`src/rtl/aes_masked_input_loader.sv`:
```
// Masks eight 32-bit words (4 plaintext, 4 key) into d Boolean shares and hands the shared block to the AES core.
// core_valid rises the cycle after word 7 is accepted. in_ready is low while the block is held for the core.
module aes_masked_input_loader #(
  parameter int d = 2
) (
  input  logic                 clk,
  input  logic                 nrst,
  input  logic                 clear,
  input  logic                 in_valid,
  output logic                 in_ready,
  input  logic [31:0]          in_data,
  input  logic [32*(d-1)-1:0]  rnd_in,
  output logic [128*d-1:0]     sh_plaintext,
  output logic [128*d-1:0]     sh_key,
  output logic                 core_valid,
  input  logic                 core_ready,
  output logic                 busy
);

  typedef enum logic {FILL, FULL} state_t;

  state_t             state_q, state_d;
  logic [2:0]         cnt_q, cnt_d;
  logic [128*d-1:0]   pt_q, key_q;
  logic [32*d-1:0]    word_sh;
  logic               accept, xfer;

  // Bit b of the word lands at b*d+j, so a whole word is one contiguous 32*d slice.
  always_comb begin
    word_sh = '0;
    for (int b = 0; b < 32; b++) begin
      word_sh[b*d] = in_data[b];
      for (int j = 1; j < d; j++) begin
        word_sh[b*d+j] = rnd_in[(j-1)*32+b];
        word_sh[b*d]   = word_sh[b*d] ^ rnd_in[(j-1)*32+b];
      end
    end
  end

  always_comb begin
    state_d    = state_q;
    cnt_d      = cnt_q;
    in_ready   = 1'b0;
    core_valid = 1'b0;
    accept     = 1'b0;
    xfer       = 1'b0;
    case (state_q)
      FILL: begin
        in_ready = 1'b1;
        accept   = in_valid;
        if (in_valid) begin
          cnt_d = cnt_q + 3'd1;
          if (cnt_q == 3'd7) state_d = FULL;
        end
      end
      FULL: begin
        core_valid = 1'b1;
        xfer       = core_ready;
        if (core_ready) state_d = FILL;
      end
      default: state_d = FILL;
    endcase
    // Abort wins over any word or transfer in the same cycle.
    if (clear) begin
      state_d = FILL;
      cnt_d   = '0;
      accept  = 1'b0;
      xfer    = 1'b0;
    end
  end

  always_ff @(posedge clk or negedge nrst) begin
    if (!nrst) begin
      state_q <= FILL;
      cnt_q   <= '0;
      pt_q    <= '0;
      key_q   <= '0;
    end else begin
      state_q <= state_d;
      cnt_q   <= cnt_d;
      if (clear || xfer) begin
        pt_q  <= '0;
        key_q <= '0;
      end else if (accept) begin
        for (int w = 0; w < 4; w++) begin
          if (cnt_q == 3'(w))   pt_q[w*32*d +: 32*d]  <= word_sh;
          if (cnt_q == 3'(w+4)) key_q[w*32*d +: 32*d] <= word_sh;
        end
      end
    end
  end

  // Partially filled registers are never visible to the core.
  assign sh_plaintext = (state_q == FULL) ? pt_q  : '0;
  assign sh_key       = (state_q == FULL) ? key_q : '0;
  assign busy         = (cnt_q != 3'd0) || (state_q == FULL);

endmodule

```
`config.mk`:
```
export PLATFORM = ihp-sg13g2
export DESIGN_NAME = aes_masked_input_loader
export DESIGN_NICKNAME = d
export VERILOG_FILES = /design/src/rtl/aes_masked_input_loader.sv
export SDC_FILE = /design/constraint.sdc
export NUM_CORES = 1
export LEC_CHECK = 0
export ABC_AREA = 1
export BUFFER_PORTS_ARGS = -buffer_cell sg13g2_buf_2
export CAP_MARGIN = 10
export CELL_PAD_IN_SITES_DETAIL_PLACEMENT = 1
export CELL_PAD_IN_SITES_GLOBAL_PLACEMENT = 2
export CORE_UTILIZATION = 38
export CTS_CLUSTER_SIZE = 5
export DETAILED_ROUTE_END_ITERATION = 8
export HOLD_SLACK_MARGIN = 0.15
export PLACE_DENSITY = 0.89
export SYNTH_ARGS = -nofsm -noshare
export SYNTH_HDL_FRONTEND = slang
export SYNTH_SLANG_ARGS = --single-unit
export TNS_END_PERCENT = 50
```
`constraint.sdc`:
```
create_clock -name clk -period 2.68 [get_ports clk]
set_input_delay 0.536 -clock clk [delete_from_list [all_inputs] [get_ports clk]]
set_output_delay 0.536 -clock clk [all_outputs]
set_load 0.03 [all_outputs]
```
==> results of run 1 <==
[cell usage in the layout, fill, tap and decap left out, types with 2 or more instances in the layout]
cell type and instances:
nand3_1 628, dfrbpq_1 516, buf_8 11, nor2b_2 37, nand2_2 79, nor3_1 3
nor2_2 29, buf_2 621, xor2_1 32, inv_1 543, inv_2 2, buf_1 423
buf_4 5, nor2_1 12, buf_16 129, nand2_1 1355
[registers in the layout, indices dropped and copies added, names as in the netlist]
name     count
key_q      256
pt_q       256
cnt_q        3
state_q      1
[final cells by class]
type	instances	area (sq um)	share of cell area
sequential	516	25300	0.415
timing repair buffer	1059	9010	0.148
multi-input combinational	2180	17800	0.292
clock inverter	1	5.44	0.0000893
inverter	546	2990	0.0491
clock buffer	130	5880	0.0963
[power by group]
group | switching [mW] | total, mW | internal [mW]
clock network | 2.91 | 9.90 | 6.99
registers | 0.0937 | 10.7 | 10.6
logic | 0.596 | 0.799 | 0.203
total | 3.60 | 21.4 | 17.8
[per-layer routing]
metal	GRT usage	routed length (microns)	up-vias	share of wire
Metal1	-	-	12800	-
Metal5	0	0	-	0
Metal2	0.288	79300	12000	0.52
Metal3	0.204	70500	322	0.46
Metal4	0.000946	2110	0	0.014
[cells by family (layout without fill, tap and decap cells)]
group | count (synthesis) | count (layout)
xor+xnor | 32 | 32
compound gates | 2 | 2
buf+inv | 843 | 1736
simple gates | 2146 | 2146
flops | 516 | 516
[worst max-delay path by stage]
stage                                        to  slack [ps]
after floorplan                     sh_key[157]        1250
after global placement    key_q[38]$_DFFE_PN0P_         600
after detailed placement  key_q[38]$_DFFE_PN0P_         600
after CTS                            sh_key[43]         240
after global routing                sh_key[170]         110
final                                sh_key[43]         340
[critical path: cells and delay by family, from the launching register on]
kind | cells | cell delay (ps)
buf+inv | 6 | 1040
simple gates | 1 | 90
flops | 1 | 320
==> out/results.txt, run 1 <==
nets = 4493
Initial Util = 0.382
top cell type's share of synthesized area = 0.501
Post-Layout Cell Count = 4432
Vias/cell = 5.68
Max stage delay on crit path = 320 ps
Ant. Diodes = 0
largest family of logic cells by synthesized area = simple AND/OR/NAND/NOR gates
xor/xnor share of the synthesized area = 0.00921
# IOs = 584
area grow syn2layout = 20.9%
setup_tns = 0 ps
Routability Congestion = 0.585
syn_area_per_cell = 14.3 sq um
post-synthesis mux area share = 0
Leak = 4390 nW
initial antenna violation count = 0
Max-Cap Viols = 0
violated checks = fanout limit
# hold bufs at CTS = 0
Mapped Nets = 3608
Max VDD drop = 14.5 mV
post-route minimum period = 2340 ps
Post-Syn Area = 50500 sq um
GR Overflow Total = 0
drt first pass iters = 5
Placement Setup Slack = 597 ps
Site Rows = 96
Slowest cell on crit path = dfrbpq_1
vias in the first global route = 27100
RR Startpoint = state_q$_DFF_PN0_
total CTS buffers = 121
core area = 132000 sq um
dpl cell area = 55100 sq um
Worst Clk Skew = 8.19 ps
Worst Setup End Kind = output port
Synth area leader = dfrbpq_1
drt wl/cell = 34.3 microns
Port Buffers = 583
startpoint types = register
die area = 159000 sq um
share of cells above drive strength 1 = 0.207
Slew Viols, Final = 0
Post-synth top cells = 1355 x nand2_1, 628 x nand3_1, 542 x inv_1
post-layout worst setup margin = 340 ps
Clock Latency Late Sink = 360 ps
Worst-Margin Slew = 724 ps
max-fanout violation count = 1
CP Max Fanout = 8
Max-slew headroom = 0.711
first-pass GRT wire length = 221000 microns
CTS Buffer Depth = 3
Ys Warns = 1
Final Cell Area = 61000 sq um
first-iteration detailed-routing DRC count = 1240
die height = 399 microns
Routed Antenna Nets = 0
critical path class = reg -> out
post-synthesis compound-gate area fraction = 0.000468
largest net degree at the start of global routing = 17
DP HPWL = 119000 microns
Hold Startpoint = pt_q[225]$_DFFE_PN0P_
Critical Path AT = 1800 ps
status = finished with violations
Final Cycle Share = 0.873
RSZ-0062 raised after global routing = no
detailed-route via count = 25200
simple logic cell fraction of the synthesized area = 0.343
cell mode on critical path = buf_1
hold path cells = 2
R2R Setup Slk = 670 ps
post-synthesis cell count = 3539
Setup violations, final = 0
synth unique cells = 23
cts repair resizes = 0
final hold slack = 288 ps
CTS tree = built
reg2reg end = key_q[38]$_DFFE_PN0P_
DRC viols = 0
Area contributors post-synth = dfrbpq_1 50%, nand2_1 19%, nand3_1 11%, inv_1 5.8%, buf_8 3.2%
critical-path cell list = buf_2, buf_1, buf_1, buf_1, nand2_1, inv_1, buf_2
most common cell in the netlist = nand2_1
total power = 21.4 mW
placed cells = 4301
final core occ = 0.462
Clock H-tree levels = 4
CTS root buf = buf_16
postcts setup bufs = 0
Final Hold Fails = 0
wirelength, routed = 152000 microns
CTS clk-pin slew, worst paths = 20 ps
Chip Width = 399 microns
Fmax = 0.427 GHz
Fillers = 9339
Post-synth top flop = dfrbpq_1
critical path required time = 2140 ps
sequential share of the synthesized area = 0.501
crit path launch = state_q$_DFF_PN0_
GRT Total Usage = 0.121
HP Class = reg -> reg
clk sinks = 516
worst min-delay path endpoint = pt_q[225]$_DFFE_PN0P_
synthesized flop and latch total = 516
Taps Inserted = 0
PwrDens = 352 nW/um^2
cells on worst reg2reg path = 9
Power figures use the tool's default switching activity.
==> run 2: changes to the inputs <==
--- a/config.mk
+++ b/config.mk
@@ -9,8 +9,8 @@
 export BUFFER_PORTS_ARGS = -buffer_cell sg13g2_buf_2
 export CAP_MARGIN = 10
 export CELL_PAD_IN_SITES_DETAIL_PLACEMENT = 1
-export CELL_PAD_IN_SITES_GLOBAL_PLACEMENT = 2
-export CORE_UTILIZATION = 38
+export CELL_PAD_IN_SITES_GLOBAL_PLACEMENT = 1
+export CORE_UTILIZATION = 47
 export CTS_CLUSTER_SIZE = 5
 export DETAILED_ROUTE_END_ITERATION = 8
 export HOLD_SLACK_MARGIN = 0.15
==> out/results.txt, run 2 (synthesized netlist as in run 1, its figures left out) <==
Routed Antenna Nets = 0 (unchanged)
startpoint types = register (unchanged)
Ant. Diodes = 0 (unchanged)
share of cells above drive strength 1 = 0.206 (was 0.207)
Clock H-tree levels = 4 (unchanged)
R2R Setup Slk = 840 ps (was 670 ps)
Final Cycle Share = 0.881 (was 0.873)
Max-slew headroom = 0.743 (was 0.711)
Metal3 wire length = 67600 microns (was 70500 microns)
footprint of the multi-input gates = 17800 sq um (unchanged)
Slew Viols, Final = 0 (unchanged)
critical path required time = 2140 ps (about the same)
Setup violations, final = 0 (unchanged)
DP HPWL = 114000 microns (was 119000 microns)
clk sinks = 516 (unchanged)
area grow syn2layout = 20.6% (was 20.9%)
setup_tns = 0 ps (unchanged)
# IOs = 584 (unchanged)
Final Hold Fails = 0 (unchanged)
Taps Inserted = 0 (unchanged)
reg2reg end = key_q[73]$_DFFE_PN0P_ (was key_q[38]$_DFFE_PN0P_)
CP Max Fanout = 8 (unchanged)
final core occ = 0.572 (was 0.462)
CTS root buf = buf_16 (unchanged)
GR Overflow Total = 0 (unchanged)
Critical Path AT = 1830 ps (was 1800 ps)
storage element area = 25300 sq um (about the same)
Max stage delay on crit path = 290 ps (was 320 ps)
DRC viols = 0 (unchanged)
Metal2 wire length = 80700 microns (was 79300 microns)
Chip Width = 363 microns (was 399 microns)
Worst-Margin Slew = 646 ps (was 724 ps)
violated checks = fanout limit (unchanged)
cell mode on critical path = buf_1 (unchanged)
PwrDens = 354 nW/um^2 (was 352 nW/um^2)
initial antenna violation count = 0 (unchanged)
cells on worst reg2reg path = 8 (was 9)
first-pass GRT wire length = 229000 microns (was 221000 microns)
RR Startpoint = state_q$_DFF_PN0_ (unchanged)
Port Buffers = 583 (unchanged)
max-fanout violation count = 1 (unchanged)
# hold bufs at CTS = 0 (unchanged)
Worst Clk Skew = 13.0 ps (was 8.19 ps)
first-iteration detailed-routing DRC count = 1848 (was 1240)
worst min-delay path endpoint = key_q[86]$_DFFE_PN0P_ (was pt_q[225]$_DFFE_PN0P_)
critical-path cell list = buf_2, buf_1, buf_1, buf_1, buf_1, nand2_1, inv_1, buf_2 (was buf_2, buf_1, buf_1, buf_1, nand2_1, inv_1, buf_2)
vias in the first global route = 27500 (was 27100)
critical path class = reg -> out (unchanged)
RSZ-0062 raised after global routing = no (unchanged)
Worst Setup End Kind = output port (unchanged)
final hold slack = 291 ps (was 288 ps)
nets = 4485 (was 4493)
die height = 363 microns (was 399 microns)
wirelength, routed = 157000 microns (was 152000 microns)
CTS clk-pin slew, worst paths = 20 ps (about the same)
drt wl/cell = 35.4 microns (was 34.3 microns)
Metal4 WL = 8030 microns (was 2110 microns)
die area = 132000 sq um (was 159000 sq um)
drt first pass iters = 5 (unchanged)
hold path cells = 2 (unchanged)
status = finished with violations (unchanged)
Routability Congestion = 0.604 (was 0.585)
Vias/cell = 6.13 (was 5.68)
Max VDD drop = 11.8 mV (was 14.5 mV)
post-route minimum period = 2360 ps (was 2340 ps)
CTS tree = built (unchanged)
Site Rows = 86 (was 96)
Largest regs = key_q x256, pt_q x256, cnt_q x3 (unchanged)
most frequent cells in the layout = 1355 x nand2_1, 628 x nand3_1, 620 x buf_2, 543 x inv_1, 515 x dfrbpq_1 (was 1355 x nand2_1, 628 x nand3_1, 621 x buf_2, 543 x inv_1, 516 x dfrbpq_1)
Hold Startpoint = key_q[86]$_DFFE_PN0P_ (was pt_q[225]$_DFFE_PN0P_)
most common cell after layout, fill and taps aside = nand2_1 (unchanged)
total CTS buffers = 121 (unchanged)
core area = 106000 sq um (was 132000 sq um)
CTS Buffer Depth = 3 (unchanged)
detailed-route via count = 27100 (was 25200)
Leak = 2720 nW (was 4390 nW)
Slowest cell on crit path = dfrbpq_2 (was dfrbpq_1)
Fmax = 0.423 GHz (was 0.427 GHz)
Max-Cap Viols = 0 (unchanged)
Initial Util = 0.474 (was 0.382)
Fillers = 7442 (was 9339)
HP Class = reg -> reg (unchanged)
largest net degree at the start of global routing = 17 (unchanged)
Clock Latency Late Sink = 350 ps (was 360 ps)
GRT Total Usage = 0.151 (was 0.121)
==> run 2: cell types whose count changed in the layout (fill, tap and decap cells not counted), sizes merged <==
| cell | delta |
|---|---|
| buf | -8 |
==> run 2: worst max path at each step <==
| stage | from | endpoint | slack [ps] | depth (start not counted) |
|---|---|---|---|---|
| final | state_q$_DFF_PN0_ | sh_plaintext[206] | 320 | 8 |
| after global routing | state_q$_DFF_PN0_ | sh_plaintext[186] | 130 | 8 |
| after CTS | state_q$_DFF_PN0_ | sh_key[30] | 90 | 8 |
| after detailed placement | state_q$_DFF_PN0_ | sh_key[30] | 510 | 8 |
| after global placement | state_q$_DFF_PN0_ | sh_plaintext[97] | 540 | 8 |
| after floorplan | state_q$_DFF_PN0_ | sh_key[157] | 1250 | 6 |
==> run 2: what timing repair did <==
item,CTS,global route
setup buffers,0,0
resized for setup,0,1
setup endpoints to repair,0,39
==> run 2: per-stage QoR <==
stage | instances | instance area, sq um | total power [mW] | setup slack [ps]
2_1_floorplan | 3539 | 50500 | 11.2 | 1250
3_3_place_gp | 4293 | 55000 | 11.6 | 545
5_1_grt | 4424 | 60800 | 21.8 | 130
4_1_cts | 4424 | 60800 | 21.4 | 90.7
6_report | 4424 | 60800 | 21.5 | 318
3_5_place_dp | 4293 | 55000 | 11.6 | 514
==> run 2: per-layer routing <==
metal   GRT usage  share of wire  vias to the layer above
Metal5   0.000337         0.0017                        -
Metal4    0.00845          0.051                       27
Metal3      0.232           0.43                     1050
Metal2      0.380           0.52                    13200
Metal1          -              -                    12800
==> run 2: critical path, delay by kind of cell, from the launching register on <==
kind	cells	cell delay, ps
AND/OR/NAND/NOR	1	120
buffers and inverters	7	1070
flip-flops	1	290
==> run 2: area by class of cell <==
| cell class | instances | area share |
|---|---|---|
| Clock buffer | 130 | 0.0966 |
| Clock inverter | 1 | 0.0000895 |
| Inverter | 546 | 0.0492 |
| Multi-Input combinational cell | 2180 | 0.293 |
| Sequential cell | 516 | 0.416 |
| Timing Repair Buffer | 1051 | 0.146 |
==> run 2: where the power goes <==
group          internal [mW]  switching, mW  total [mW]
combinational          0.200          0.604       0.804
sequential              10.6         0.0990        10.7
clock                   6.99           2.97        9.96
total                   17.8           3.68        21.5
